===== src/rtl/game_pkg.sv =====
// Shared definitions for the whack-a-mole game: defaults, round FSM states, bit counting.
package game_pkg;

    localparam int unsigned    NUM_MOLES = 8;
    localparam logic [7:0]     LFSR_SEED = 8'hA5;
    localparam logic [7:0]     LFSR_TAPS = 8'hB8;

    typedef enum logic [1:0] {
        StIdle,
        StRun,
        StTally
    } state_e;

    // Fixed 32-bit input so any mole count up to 32 can share one helper.
    function automatic logic [5:0] popcount(input logic [31:0] v);
        logic [5:0] cnt;
        cnt = '0;
        for (int i = 0; i < 32; i++) begin
            cnt = cnt + 6'(v[i]);
        end
        return cnt;
    endfunction

endpackage


===== src/rtl/mole_round_engine_sw_sync.sv =====
// Switch front end: two-flop synchroniser plus previous-value register;
// toggle flags a change in either direction.
module sw_sync_edge #(
    parameter int unsigned WIDTH = 8
) (
    input  logic             clk,
    input  logic             rst_n,
    input  logic [WIDTH-1:0] sw,
    output logic [WIDTH-1:0] toggle
);

    logic [WIDTH-1:0] sync1_q;
    logic [WIDTH-1:0] sync2_q;
    logic [WIDTH-1:0] prev_q;

    always_ff @(posedge clk or negedge rst_n) begin
        if (!rst_n) begin
            sync1_q <= '0;
            sync2_q <= '0;
            prev_q  <= '0;
        end else begin
            sync1_q <= sw;
            sync2_q <= sync1_q;
            prev_q  <= sync2_q;
        end
    end

    assign toggle = sync2_q ^ prev_q;

endmodule


===== src/rtl/mole_round_engine.sv =====
// Round engine: shows an LFSR mole pattern each round, classifies switch toggles
// as hits or misses, and emits the round's increments one clock after game_tick.
module mole_round_engine
    import game_pkg::state_e, game_pkg::StIdle, game_pkg::StRun, game_pkg::StTally,
           game_pkg::popcount;
#(
    parameter int unsigned              NUM_MOLES = game_pkg::NUM_MOLES,
    parameter int unsigned              INC_W     = 4,
    parameter logic [NUM_MOLES-1:0]     LFSR_SEED = game_pkg::LFSR_SEED,
    parameter logic [NUM_MOLES-1:0]     LFSR_TAPS = game_pkg::LFSR_TAPS
) (
    input  logic                 clk,
    input  logic                 rst_n,
    input  logic                 enable,
    input  logic                 game_tick,
    input  logic [NUM_MOLES-1:0] sw,
    output logic [NUM_MOLES-1:0] led,
    output logic [INC_W-1:0]     score_inc,
    output logic [INC_W-1:0]     miss_inc,
    output logic                 inc_valid
);

    // The LFSR is as wide as the mole field so each state maps directly onto a mask.
    function automatic logic [NUM_MOLES-1:0] lfsr_next(input logic [NUM_MOLES-1:0] cur);
        logic [NUM_MOLES-1:0] nxt;
        nxt = cur[0] ? ((cur >> 1) ^ LFSR_TAPS) : (cur >> 1);
        return (nxt == '0) ? LFSR_SEED : nxt;
    endfunction

    state_e               state_q, state_d;
    logic [NUM_MOLES-1:0] lfsr_q, lfsr_d;
    logic [NUM_MOLES-1:0] mole_q, mole_d;
    logic [NUM_MOLES-1:0] hit_q, hit_d;
    logic [INC_W-1:0]     miss_cnt_q, miss_cnt_d;
    logic [INC_W-1:0]     score_q, score_d;
    logic [INC_W-1:0]     miss_inc_q, miss_inc_d;

    logic [NUM_MOLES-1:0] toggle;
    logic [NUM_MOLES-1:0] hits;
    logic [NUM_MOLES-1:0] misses;
    logic [INC_W:0]       miss_sum;
    logic [INC_W-1:0]     miss_sat;

    sw_sync_edge #(
        .WIDTH (NUM_MOLES)
    ) u_sw_sync (
        .clk    (clk),
        .rst_n  (rst_n),
        .sw     (sw),
        .toggle (toggle)
    );

    always_ff @(posedge clk or negedge rst_n) begin
        if (!rst_n) begin
            state_q    <= StIdle;
            lfsr_q     <= LFSR_SEED;
            mole_q     <= '0;
            hit_q      <= '0;
            miss_cnt_q <= '0;
            score_q    <= '0;
            miss_inc_q <= '0;
        end else begin
            state_q    <= state_d;
            lfsr_q     <= lfsr_d;
            mole_q     <= mole_d;
            hit_q      <= hit_d;
            miss_cnt_q <= miss_cnt_d;
            score_q    <= score_d;
            miss_inc_q <= miss_inc_d;
        end
    end

    always_comb begin
        state_d    = state_q;
        lfsr_d     = lfsr_q;
        mole_d     = mole_q;
        hit_d      = hit_q;
        miss_cnt_d = miss_cnt_q;
        score_d    = score_q;
        miss_inc_d = miss_inc_q;

        // Re-toggling an already whacked mole lands in neither set.
        hits     = toggle & mole_q & ~hit_q;
        misses   = toggle & ~mole_q;
        miss_sum = {1'b0, miss_cnt_q} + (INC_W+1)'(popcount(32'(misses)));
        miss_sat = miss_sum[INC_W] ? '1 : miss_sum[INC_W-1:0];

        unique case (state_q)
            StIdle: begin
                if (enable) begin
                    mole_d     = lfsr_q;
                    lfsr_d     = lfsr_next(lfsr_q);
                    hit_d      = '0;
                    miss_cnt_d = '0;
                    state_d    = StRun;
                end
            end
            StRun: begin
                // A tick closes the round even if enable drops in the same cycle.
                if (game_tick) begin
                    score_d    = INC_W'(popcount(32'(hit_q | hits)));
                    miss_inc_d = miss_sat;
                    state_d    = StTally;
                end else if (!enable) begin
                    mole_d     = '0;
                    hit_d      = '0;
                    miss_cnt_d = '0;
                    state_d    = StIdle;
                end else begin
                    hit_d      = hit_q | hits;
                    miss_cnt_d = miss_sat;
                end
            end
            StTally: begin
                mole_d     = enable ? lfsr_q : '0;
                lfsr_d     = lfsr_next(lfsr_q);
                hit_d      = '0;
                miss_cnt_d = '0;
                state_d    = enable ? StRun : StIdle;
            end
            default: state_d = StIdle;
        endcase
    end

    assign led       = (state_q == StIdle) ? '0 : (mole_q & ~hit_q);
    assign inc_valid = (state_q == StTally);
    assign score_inc = score_q;
    assign miss_inc  = miss_inc_q;

endmodule


===== config.mk =====
export PLATFORM = asap7
export DESIGN_NAME = mole_round_engine
export DESIGN_NICKNAME = d
export VERILOG_FILES = /design/src/rtl/game_pkg.sv /design/src/rtl/mole_round_engine_sw_sync.sv /design/src/rtl/mole_round_engine.sv
export SDC_FILE = /design/constraint.sdc
export NUM_CORES = 1
export LEC_CHECK = 0
export ABC_AREA = 1
export ABC_CLOCK_PERIOD_IN_PS = 521
export BUFFER_PORTS_ARGS = -buffer_cell BUFx2_ASAP7_75t_R
export CAP_MARGIN = 20
export CORE_MARGIN = 1.2
export CORE_UTILIZATION = 45
export CORNER = BC
export CTS_CLUSTER_SIZE = 12
export DETAILED_ROUTE_END_ITERATION = 8
export PLACE_DENSITY = 0.7
export SYNTH_ARGS = -nofsm -noshare
export SYNTH_HDL_FRONTEND = slang
export SYNTH_SLANG_ARGS = --single-unit

===== constraint.sdc =====
# times in ps, capacitances in fF
create_clock -name clk -period 521 [get_ports clk]
set_input_delay 104.2 -clock clk [delete_from_list [all_inputs] [get_ports clk]]
set_output_delay 104.2 -clock clk [all_outputs]
set_load 3 [all_outputs]

### Word-level counts from Yosys, hierarchy flattened

Cells that the tools add are included.

| word-level totals | value |
|---|---|
| register bits after elaboration | 62 |
| input bits | 12 |
| output and inout bits | 17 |
| logic and storage cells | 98 |

| operators by class | value |
|---|---|
| add/subtract/negate cells | 39 |
| equality and inequality tests | 6 |
| muxes and demuxes | 24 |
| bitwise gates (word level) | 10 |
| reduce and logical (&&, ||, !) cells | 9 |

Operators by type and width:

| kind | number |
|---|---|
| adder 4 x 1 -> 4 bit, second input constant | 24 |
| two-way mux 8 bit | 11 |
| one-hot mux 8 bit (3 select lines) | 2 |
| bitwise AND 8 bit | 4 |
| adder 4 x 1 -> 4 bit | 4 |
| two-way mux 4 bit | 4 |
| NOT 8 bit | 2 |
| OR 8 bit | 2 |
| one-hot mux 8 bit (2 select lines) | 1 |
| adder 5 x 1 -> 5 bit | 3 |
| one-hot mux 4 bit (3 select lines) | 1 |
| adder 3 x 1 -> 4 bit | 2 |
| zero test 8 bit | 1 |
| XOR 8 bit | 1 |
| adder 2 x 1 -> 3 bit | 2 |
| two-way mux 2 bit | 3 |
| != test 2 bit, second input constant | 3 |
| one-hot mux 2 bit (3 select lines) | 1 |
| AND reduction 2 bit | 3 |
| adder 4 x 1 -> 5 bit | 1 |
| adder 4 x 5 -> 5 bit | 1 |
| adder 1 x 1 -> 2 bit | 2 |
| NOT 3 -> 4 bit | 1 |
| AND reduction 4 bit | 1 |
| 8 further kinds | 8 |

### Depth between registers and ports, before layout

Gate-level depths: netlist of run 1.

| depth | value |
|---|---|
| depth after elaboration | 35 |
| gate-level depth with buffers | 15 |

### Hierarchy

From an unflattened synthesis of run 1, not the netlist that was laid out.

| second synthesis, totals | value |
|---|---|
| cells, all modules | 302 |
| area total of the unflattened synthesis | 45.417 um2 |

By module, submodules not included:

| module | times used | cells each | area each (um2) | sequential area each (um2) |
|---|---|---|---|---|
| mole_round_engine | 1 | 253 | 34.176 | 14.405 |
| sw_sync_edge | 1 | 49 | 11.241 | 9.098 |

### Worst setup path before layout of run 1

No wires, ideal clock.

| timing | value |
|---|---|
| kind | reg-to-reg |
| start point | register u_sw_sync.sync2_q[2] |
| end point | register miss_cnt_q[1] |
| setup time | 15.3 ps |
| arrival | 372.5 ps |
| required time | 505.7 ps |
| setup slack | 133.2 ps |
| stages on the path, launching flop included | 14 |
| period minus slack after synthesis | 387.8 ps |
| path through | DFFASRHQNx1 > XOR2x2 > NAND2x1 > FAx1 > FAx1 > INVx1 > FAx1 > FAx1 > INVx1 > FAx1 > OAI21x1 > AOI21x1 > NOR2x1 > OAI21x1 |

| between the ends | value |
|---|---|
| word-level cells in the longest chain between the ends | 13 |

RTL lines:

| what | RTL line | text |
|---|---|---|
| from (decl) | mole_round_engine_sw_sync.sv:13 | `logic [WIDTH-1:0] sync2_q;` |
| from (signal assigned) | mole_round_engine_sw_sync.sv:23 | `sync2_q <= sync1_q;` |
| XOR 8 bit | mole_round_engine_sw_sync.sv:28 | `assign toggle = sync2_q ^ prev_q;` |
| bitwise AND 8 bit | mole_round_engine.sv:84 | `misses = toggle & ~mole_q;` |
| adder 2 x 1 -> 3 bit | game_pkg.sv:19 | `cnt = cnt + 6'(v[i]);` |
| adder 3 x 1 -> 4 bit | game_pkg.sv:19 |  |
| adder 4 x 1 -> 5 bit | game_pkg.sv:19 |  |
| adder 5 x 1 -> 5 bit (3 in a row) | game_pkg.sv:19 |  |
| adder 4 x 5 -> 5 bit | mole_round_engine.sv:85 | `miss_sum = {1'b0, miss_cnt_q} + (INC_W+1)'(popcount(32'(misses)));` |
| two-way mux 4 bit | mole_round_engine.sv:86 | `miss_sat = miss_sum[INC_W] ? '1 : miss_sum[INC_W-1:0];` |
| two-way mux 4 bit | mole_round_engine.sv:104 | `end else if (!enable) begin` |
| two-way mux 4 bit | mole_round_engine.sv:100 | `if (game_tick) begin` |
| one-hot mux 4 bit (3 select lines) | mole_round_engine.sv:88 | `unique case (state_q)` |
| to (signal assigned) | mole_round_engine.sv:67 | `miss_cnt_q <= miss_cnt_d;` |
| to (decl) | mole_round_engine.sv:34 | `logic [INC_W-1:0] miss_cnt_q, miss_cnt_d;` |

Every way passes these cells. The select of a mux whose other input is x is not followed.
A chain may end at the register's enable or synchronous reset.

### Worst setup path after layout of run 1

| timing | value |
|---|---|
| start point | register u_sw_sync.sync2_q[2] |
| end point | register miss_cnt_q[0] |

The elaborated chain is that of the path after synthesis.

==> results.json, run 1 <==
{
  "status": "completed",
  "clk_pin_slew_ps": 24,
  "yosysMostFrequentCell": "INVx1",
  "reg2reg_depth": 13,
  "routabilityCongestion": 0.5671,
  "die-area_um2": 155.4,
  "drv_cap": 0,
  "p_leak_uw": 0.02462,
  "final_area_um2": 53.38,
  "max_stage_delay_ps": 68,
  "clkSinkCount": 62,
  "cts_inserted_buffers": 9,
  "critPathSlowestCell": "FAx1",
  "power.density_mw_per_mm2": 15040,
  "slew_violations": 0,
  "ys_warn_count": 1,
  "tightestPinTransition_ps": 129.1,
  "dr.pass1.iters": 2,
  "diodes": 0,
  "drc": 0,
  "wirelength_um": 731,
  "boundaryPins": 29,
  "grt_use_total_pct": 6.269,
  "core_area_um2": 97.10,
  "ctsLongestPathBuffers": 2,
  "cp_max_fo": 5,
  "placed_cell_area_um2": 51.89,
  "crit_path_frequent_cell": "FAx1",
  "wl_per_cell_um": 1.532,
  "fin_tns_setup_ps": 0,
  "cp.arrival_ps": 466,
  "postSynthCellCount": 305,
  "synthFlopType": "DFFASRHQNx1",
  "setup_violations": 0,
  "synth_top_area_share_pct": 51.53,
  "synth_area_leaders": "DFFASRHQNx1 (52%), INVx1 (6.5%), AO21x1 (4.6%)",
  "htreeDepth": 3,
  "grt_pass1_wl_um": 1240,
  "area_growth_pct": 17.04,
  "rsz0062_at_grt": "false",
  "max-slew-margin-rel_pct": 59.65,
  "dr_total_vias": 2729,
  "min_delay_path_depth": 1,
  "postCtsHoldBufs": 0,
  "start_util_pct": 46.97,
  "max_freq_mhz": 2308,
  "layout-drive-gt1-share_pct": 21.73,
  "synth_top_area_cell": "DFFASRHQNx1",
  "cts_resized": 0,
  "grt_pass1_vias": 2736,
  "cp_data_required_time_ps": 553,
  "worstSetupStartpointType": "flop",
  "crit_chain": "XOR2x2, NAND2x1, FAx1, FAx1, INVx1, FAx1, FAx1, INVx1, FAx1, OAI21x1, AOI21x1, NOR2x1, OAI21x1",
  "drtIter0Drc": 56,
  "ant_nets": 0,
  "synth_cell_type_count": 29,
  "synthesis.area_um2": 45.61,
  "cp.depth": 13,
  "finalNetCount": 421,
  "period_minus_slack_ps": 433.2,
  "avgSynthCellArea_um2": 0.1495,
  "critical_path_class": "flop to flop",
  "cts_root_buf": "BUFx2",
  "ir_drop_mv": 5.275,
  "worstHoldPathType": "flop to flop",
  "via_per_inst": 5.721,
  "std_cell_rows": 36,
  "async_flop_share_pct": 100.0,
  "grt_max_degree": 37,
  "yosys-top-cells-count": "INVx1 (68), DFFASRHQNx1 (62), AO21x1 (24), NOR2x1 (24), NAND2x1 (19)",
  "cp-end-kind": "flop",
  "yosysSeqAreaShare_pct": 51.53,
  "period_share_pct": 83.15,
  "grt_overflow": 0,
  "die_x_um": 12.47,
  "cts_setup_buffers": 0,
  "insertion_delay_ps": 45,
  "crit_family": "adder cells",
  "cts_tree": "done",
  "place_hpwl_um": 574.6,
  "synth_seq_cells": 62,
  "fin_worst_skew_ps": 3.426,
  "cp_num_buf_inv": 2,
  "finalHoldWorstSlack_ps": 28.92,
  "die_h_um": 12.47,
  "hold_viol_final": 0,
  "port_buffers": 28
}
[sequential cells by signal (all words and copies together) (netlist names)]
register           count
hit_q                  8
lfsr_q                 8
mole_q                 8
u_sw_sync.prev_q       8
u_sw_sync.sync1_q      8
u_sw_sync.sync2_q      8
miss_cnt_q             4
miss_inc               4
score_inc              4
state_q                2
[power breakdown]
group	internal, uW	switching (uW)
clock network	51.9	69.2
registers	200	30.0
logic	183	269
total	435	368
[metrics by stage]
stage	setup slack (ps)	power, uW	instances	util (%)
after CTS	85.16	808.3	477	54.97
after detailed placement	88.06	689.3	461	53.44
after global placement	96.33	685.6	461	53.44
final	87.78	803.1	477	54.97
after global routing	67.86	835.6	477	54.97
after floorplan	133.2	638.0	366	-
[cells in the final DEF, fill, tap and decap left out, types with 2 or more instances in the layout]
| cell | count |
|---|---|
| BUFx2 | 38 |
| AOI21x1 | 11 |
| XOR2x2 | 12 |
| NOR2x1 | 24 |
| INVx1 | 68 |
| INVx4 | 3 |
| XNOR2x2 | 4 |
| FAx1 | 9 |
| NOR2x2 | 2 |
| TIEHIx1 | 62 |
| AND3x1 | 17 |
| NAND2x1 | 19 |
| AO21x1 | 24 |
| NAND2x2 | 2 |
| DFFASRHQNx1 | 62 |
| INVx2 | 2 |
| OAI22x1 | 2 |
| AND2x2 | 9 |
| OA211x2 | 8 |
| OAI21x1 | 15 |
[routing by layer]
layer	vias to the layer above	part of all wire (%)	wire length, um	global-route usage [%]
M1	1049	-	-	-
M2	1522	36	260	13.24
M3	128	52	383	13.22
M4	30	8.3	61	2.007
M5	0	3.6	26	2.177
M6	0	0	0	0
M7	-	0	0	0
[final cells by class]
type / instances / area [um^2]
Clock buffer: 12 / 1.137
Clock inverter: 4 / 0.3499
Fill cell: 538 / 43.73
Inverter: 71 / 3.178
Multi-Input combinational cell: 165 / 18.27
Sequential cell: 62 / 23.50
Tap cell: 72 / 2.100
Tie cell: 62 / 2.712
Timing Repair Buffer: 29 / 2.129
[worst paths after layout]
check | slack, ps | start | end
worst max-delay path | 88 | u_sw_sync.sync2_q[2] | miss_cnt_q[0]
worst min-delay path | 29 | u_sw_sync.sync1_q[1] | u_sw_sync.sync2_q[1]
worst max register to register | 88 | u_sw_sync.sync2_q[2] | miss_cnt_q[0]
worst min register to register | 29 | u_sw_sync.sync1_q[1] | u_sw_sync.sync2_q[1]
max in group asynchronous | 351 | rst_n | lfsr_q[2]
min in group asynchronous | 70 | rst_n | u_sw_sync.prev_q[1]
[logic make-up (layout without fill, tap and decap cells)]
| group | after synthesis | after routing | share of synthesized area (%) |
|---|---|---|---|
| simple gates | 78 | 78 | 15.92 |
| flops | 62 | 62 | 51.53 |
| compound gates | 62 | 62 | 14.48 |
| other cells | 1 | 62 | 0.09591 |
| buf+inv | 77 | 116 | 8.312 |
| fa+ha+maj | 9 | 9 | 4.028 |
| xor+xnor | 16 | 16 | 5.627 |
[worst reg2reg max path: stages (launching register included)]
cell	delay, ps
DFFASRHQNx1	48
XOR2x2	30
NAND2x1	10
FAx1	68
FAx1	57
INVx1	15
FAx1	51
FAx1	27
INVx1	19
FAx1	29
OAI21x1	15
AOI21x1	22
NOR2x1	18
OAI21x1	11
Note: power is estimated with default switching activity, not from simulation.
==> run 2, diff against run 1 <==
- ABC_CLOCK_PERIOD_IN_PS: 521 -> 440
- clock period: 521 -> 440 ps (I/O delays scaled with it)
==> run 2 against run 1 <==
Global-route usage increased by 0.36 points. Cell area increased by 1.1%. Total power increased by 22%. Critical path type unchanged. Highest routed layer unchanged.
==> results.json, run 2 (synthesis results as in run 1) <==
{
  "ant_nets": 0,
  "critical_path_class": "flop to flop",
  "p_leak_uw": 0.02502,
  "grt_pass1_wl_um": 1301,
  "period_share_pct": 95.35,
  "cts_root_buf": "BUFx2",
  "layout-drive-gt1-share_pct": 22.11,
  "cp_max_fo": 4,
  "routabilityCongestion": 0.5468,
  "die_h_um": 12.47,
  "insertion_delay_ps": 47,
  "worstSetupStartpointType": "flop",
  "dp.cells": 461,
  "drc": 0,
  "cp_data_required_time_ps": 473,
  "die-area_um2": 155.4,
  "std_cell_rows": 36,
  "fin_tns_setup_ps": 0,
  "power.density_mw_per_mm2": 18140,
  "final_area_um2": 53.99,
  "boundaryPins": 29,
  "cell_internal_pwr_uw": 535.3,
  "worstHoldPathType": "flop to flop",
  "fin_worst_skew_ps": 3.819,
  "rsz0062_at_grt": "false",
  "power_frac_clock_pct": 16.7,
  "placed_cell_area_um2": 51.89,
  "final_cell_mix": "INVx1 (68), DFFASRHQNx1 (62), TIEHIx1 (62)",
  "wl_per_cell_um": 1.605,
  "clkSinkCount": 62,
  "crit_chain": "XOR2x2, NAND2x1, FAx1, FAx1, INVx1, FAx1, FAx1, INVx1, FAx1, OAI21x1, AOI21x1, NOR2x1, AOI21x1",
  "port_buffers": 28,
  "status": "completed",
  "ir_drop_mv": 7.080,
  "mostFrequentLayoutCell": "INVx1",
  "cp.arrival_ps": 452,
  "pwr-share-comb_pct": 55.4,
  "tightestPinTransition_ps": 171.8,
  "hold_viol_final": 0,
  "cts_resized": 0,
  "grt_use_total_pct": 6.626,
  "die_x_um": 12.47,
  "drv_cap": 0,
  "cts_inserted_buffers": 9,
  "cp-end-kind": "flop",
  "max_stage_delay_ps": 61,
  "drtIter0Drc": 103,
  "instances_no_fill": 479,
  "place_hpwl_um": 596.6,
  "critPathSlowestCell": "FAx1",
  "fin_util_pct": 55.60,
  "start_util_pct": 46.97,
  "slew_violations": 0,
  "diodes": 0,
  "max_freq_mhz": 2384,
  "dr.pass1.iters": 3,
  "via_per_inst": 5.793,
  "cts_tree": "done",
  "period_minus_slack_ps": 419.5,
  "finalNetCount": 423,
  "wirelength_um": 769,
  "area_growth_pct": 18.38,
  "max-slew-margin-rel_pct": 46.31,
  "ctsLongestPathBuffers": 2,
  "switching_power_uw": 443.9,
  "grt_pass1_vias": 2776,
  "core_area_um2": 97.10,
  "grt_max_degree": 46,
  "swShare_pct": 45.33,
  "dr_total_vias": 2775,
  "htreeDepth": 3,
  "setup_violations": 0,
  "crit_path_frequent_cell": "FAx1",
  "clk_pin_slew_ps": 26,
  "grt_overflow": 0,
  "sequentialPowerShare_pct": 27.8
}
run 2: cell types whose count changed in the layout (fill, tap and decap cells not counted), sizes merged:
cell	previous run	this run
CKINVDC	0	1
BUF	41	43
INV	75	74
run 2: through the flow:
step / total power (uW) / hold slack (ps) / setup slack [ps]
2_1_floorplan: 755.4 / 30.83 / 52.20
3_3_place_gp: 810.8 / 30.92 / 15.92
3_5_place_dp: 815.1 / 31.29 / 7.256
4_1_cts: 976.5 / 29.40 / 2.203
5_1_grt: 1019 / 30.55 / 0.3397
6_report: 979.2 / 28.84 / 20.46
run 2: path summary, 6_finish.rpt:
check                                startpoint              endpoint  slack (ps)  depth (start not counted)
min in group asynchronous                 rst_n   u_sw_sync.prev_q[1]          57                          1
min                        u_sw_sync.sync1_q[1]  u_sw_sync.sync2_q[1]          29                          1
max                        u_sw_sync.sync2_q[0]           miss_inc[0]          20                         13
max reg2reg                u_sw_sync.sync2_q[0]           miss_inc[0]          20                         13
min reg2reg                u_sw_sync.sync1_q[1]  u_sw_sync.sync2_q[1]          29                          1
max in group asynchronous                 rst_n             lfsr_q[5]         304                          1
run 2: power groups by stage:
stage / registers, uW / logic, uW / clock network, uW
after floorplan: 271 / 485 / 0
after global routing: 276 / 570 / 173
after global placement: 278 / 533 / 0
after detailed placement: 279 / 536 / 0
final: 273 / 543 / 164
after CTS: 273 / 538 / 165
run 2: layer usage:
metal  global-route usage (%)  wire length [um]  part of all wire (%)  vias to the layer above
M1                          -                 -                     -                     1052
M2                      13.83               272                    35                     1556
M3                      14.08               417                    54                      138
M4                      2.346                51                   6.6                       29
M5                      2.096                27                   3.5                        0
M6                          0                 0                     0                        0
M7                          0                 0                     0                        -
run 2: repair_timing:
item,CTS,global route
hold buffers,0,0
setup buffers,0,2
endpoints found under the setup margin,0,8
run 2: area by class of cell:
cell class	count	area [um^2]
tie	62	2.712
tap	72	2.100
multi-input combinational	165	18.27
sequential	62	23.50
inverter	71	3.178
clock buffer	12	1.298
timing repair buffer	31	2.304
clock inverter	4	0.6269
fill	517	43.11
run 2: worst max-delay path: cells and delay by family (launching register included):
family          cells  cell delay [ps]
fa+ha+maj           5              217
compound gates      3               48
flops               1               48
buf+inv             2               34
xor+xnor            1               29
simple gates        2               28
==> run 3, diff against run 2 <==
- ABC_AREA: 1 -> default
==> run 3 against run 2 <==
Via count increased by 5.0%. Global-route usage about the same. Die area up 1.0%. Core utilization is 0.16 points higher. Cell area increased by 0.84%. Combinational power decreased by 9.6%. Fmax fell by 0.45%. Register-to-register slack lost 2 ps. Critical path depth stayed put. Total power shrank 3.0%.
==> results.json, run 3 <==
{
  "fill_cells": 509,
  "async_flop_share_pct": 100.0,
  "avgSynthCellArea_um2": 0.1556,
  "synthesis.area_um2": 46.20,
  "layout_setup_ws_ps": 18.55,
  "cp_num_buf_inv": 2,
  "power.density_mw_per_mm2": 17440,
  "grt_use_total_pct": 6.632,
  "ys_warn_count": 1,
  "std_cell_rows": 36,
  "synth_comb_area_leader": "compound AO/OA/AOI/OAI gates",
  "die_h_um": 12.53,
  "yosysSeqAreaShare_pct": 50.87,
  "hold_viol_final": 0,
  "crit_family": "adder cells",
  "rr_startpoint": "u_sw_sync.sync2_q[0]",
  "layout-drive-gt1-share_pct": 27.57,
  "synth_top_area_share_pct": 50.87,
  "postSynthCellCount": 297,
  "status": "completed",
  "drv_cap": 0,
  "synth_compound_area_share_pct": 17.23,
  "cts_inserted_buffers": 9,
  "grt_pass1_vias": 2744,
  "dr_total_vias": 2914,
  "power_uw": 949.4,
  "yosys-top-cells-count": "DFFASRHQNx1 (62), INVx1 (60), AND3x1 (22)",
  "clk_pin_slew_ps": 25,
  "insertion_delay_ps": 46,
  "critPathSlowestCell": "FAx1",
  "cp_data_required_time_ps": 481,
  "die_x_um": 12.53,
  "cp-end-kind": "flop",
  "cts_root_buf": "BUFx2",
  "crit_chain": "XNOR2x2, OR2x2, FAx1, FAx1, INVx1, FAx1, FAx1, INVx2, FAx1, OA21x2, AO21x2, AO32x1, OR4x1",
  "postCtsHoldBufs": 0,
  "synth_top_area_cell": "DFFASRHQNx1",
  "synth_cell_type_count": 36,
  "drtIter0Drc": 80,
  "max-slew-margin-rel_pct": 64.94,
  "wirelength_um": 802,
  "max_stage_delay_ps": 56,
  "routabilityCongestion": 0.5818,
  "yosysMostFrequentCell": "DFFASRHQNx1",
  "synth_xor_area_share_pct": 5.932,
  "period_minus_slack_ps": 421.5,
  "hold_path_end": "u_sw_sync.sync2_q[6]",
  "start_util_pct": 47.33,
  "htreeDepth": 3,
  "worstHoldPathType": "flop to flop",
  "die-area_um2": 157.1,
  "cts_tree": "done",
  "cts_setup_buffers": 0,
  "ant_nets": 0,
  "rr_endpoint": "miss_cnt_q[3]",
  "min_delay_path_depth": 1,
  "finalNetCount": 415,
  "slew_violations": 0,
  "clkSinkCount": 62,
  "ir_drop_mv": 5.752,
  "p_leak_uw": 0.02540,
  "crit_path_frequent_cell": "FAx1",
  "area_growth_pct": 17.83,
  "worstSetupStartpointType": "flop",
  "wl_per_cell_um": 1.703,
  "period_share_pct": 95.78,
  "setup_violations": 0,
  "diodes": 0,
  "grt_pass1_wl_um": 1304,
  "dr.pass1.iters": 4,
  "tightestPinTransition_ps": 112.2,
  "via_per_inst": 6.187,
  "synth_seq_cells": 62,
  "max_freq_mhz": 2373,
  "dp_slack_ps": 17.13,
  "grt_max_degree": 33,
  "synth-adder-area-share_pct": 4.544,
  "regToRegSetupSlack_ps": 19,
  "place_hpwl_um": 605.1,
  "cts_resized": 0,
  "grt_overflow": 0,
  "final_cell_mix": "DFFASRHQNx1 (62), TIEHIx1 (62), INVx1 (60)",
  "min-delay-start": "u_sw_sync.sync1_q[6]",
  "ctsLongestPathBuffers": 2,
  "critical_path_class": "flop to flop",
  "cp.arrival_ps": 462,
  "drc": 0,
  "port_buffers": 28,
  "reg2reg_depth": 13,
  "rsz0062_at_grt": "false",
  "synthFlopType": "DFFASRHQNx1",
  "core_area_um2": 97.63,
  "boundaryPins": 29,
  "synth_area_leaders": "DFFASRHQNx1 (51%), INVx1 (5.7%), XNOR2x2 (4.5%)",
  "cp_max_fo": 6,
  "synth-simple-area-share_pct": 13.13,
  "fin_worst_skew_ps": 4.366
}
## run 3: cell count changes after synthesis, sizes merged, moves of 8 or more
cell | before | now
AO21 | 24 | 9
XOR2 | 12 | 3
NAND2 | 21 | 13
NOR2 | 26 | 4
OR3 | 0 | 10
OA21 | 1 | 12
XNOR2 | 4 | 14
## run 3: worst max-delay path by stage
stage | startpoint | end | slack (ps) | cells past startpoint
after global routing | u_sw_sync.sync2_q[0] | miss_cnt_q[3] | 0.3 | 13
after detailed placement | u_sw_sync.sync2_q[0] | miss_cnt_q[3] | 17 | 13
after CTS | u_sw_sync.sync2_q[0] | miss_inc[3] | 11 | 13
after global placement | u_sw_sync.sync2_q[0] | miss_inc[3] | 24 | 13
final | u_sw_sync.sync2_q[0] | miss_cnt_q[3] | 19 | 13
after floorplan | u_sw_sync.sync2_q[0] | miss_cnt_q[3] | -16 | 13
## run 3: per-stage QoR
stage / instances / setup TNS (ps) / hold WS [ps] / util [%] / area (um^2)
floorplan: 358 / -85.02 / 30.83 / - / 48.87
global placement: 453 / 0 / 30.89 / 53.84 / 52.56
detailed placement: 453 / 0 / 31.23 / 53.84 / 52.56
CTS: 469 / 0 / 29.58 / 55.59 / 54.27
global route: 471 / 0 / 31.22 / 55.76 / 54.44
finish: 471 / 0 / 28.49 / 55.76 / 54.44
## run 3: report_power, final
group | switching [uW] | leakage (uW) | internal [uW]
Clock | 81.6 | 0.00133 | 80.6
Sequential | 51.5 | 0.00717 | 245
Combinational | 260 | 0.0169 | 231
Total | 393 | 0.0254 | 557
## run 3: logic make-up after synthesis
group,after synthesis
and+or+nand+nor,67
buffers and inverters,74
DFF,62
adders and majority gates,11
other,1
xor gates and xnor gates,17
AOI/OAI and AO/OA,65
## run 3: worst register-to-register path, stage by stage, from the launching register on
cell and delay, ps:
DFFASRHQNx1 47, XNOR2x2 29, OR2x2 19, FAx1 56, FAx1 36, INVx1 16, FAx1 49, FAx1 25
INVx2 13, FAx1 29, OA21x2 27, AO21x2 22, AO32x1 24, OR4x1 26
## run 3: layer usage
layer	routed length, um	vias up	global-route usage [%]
M7	0	-	0
M4	79	22	2.075
M5	21	0	1.764
M3	411	134	13.77
M1	-	1081	-
M6	0	0	0
M2	290	1677	14.79
## run 3: final cells by class
cell class                      count  area, um^2  area share, %
Sequential cell                    62       23.50          43.17
Clock inverter                      3      0.2770         0.5088
Inverter                           64       2.901          5.329
Tie cell                           62       2.712          4.981
Multi-Input combinational cell    160       18.87          34.65
Tap cell                           72       2.100          3.856
Timing Repair Buffer               35       2.654          4.874
Clock buffer                       13       1.429          2.625
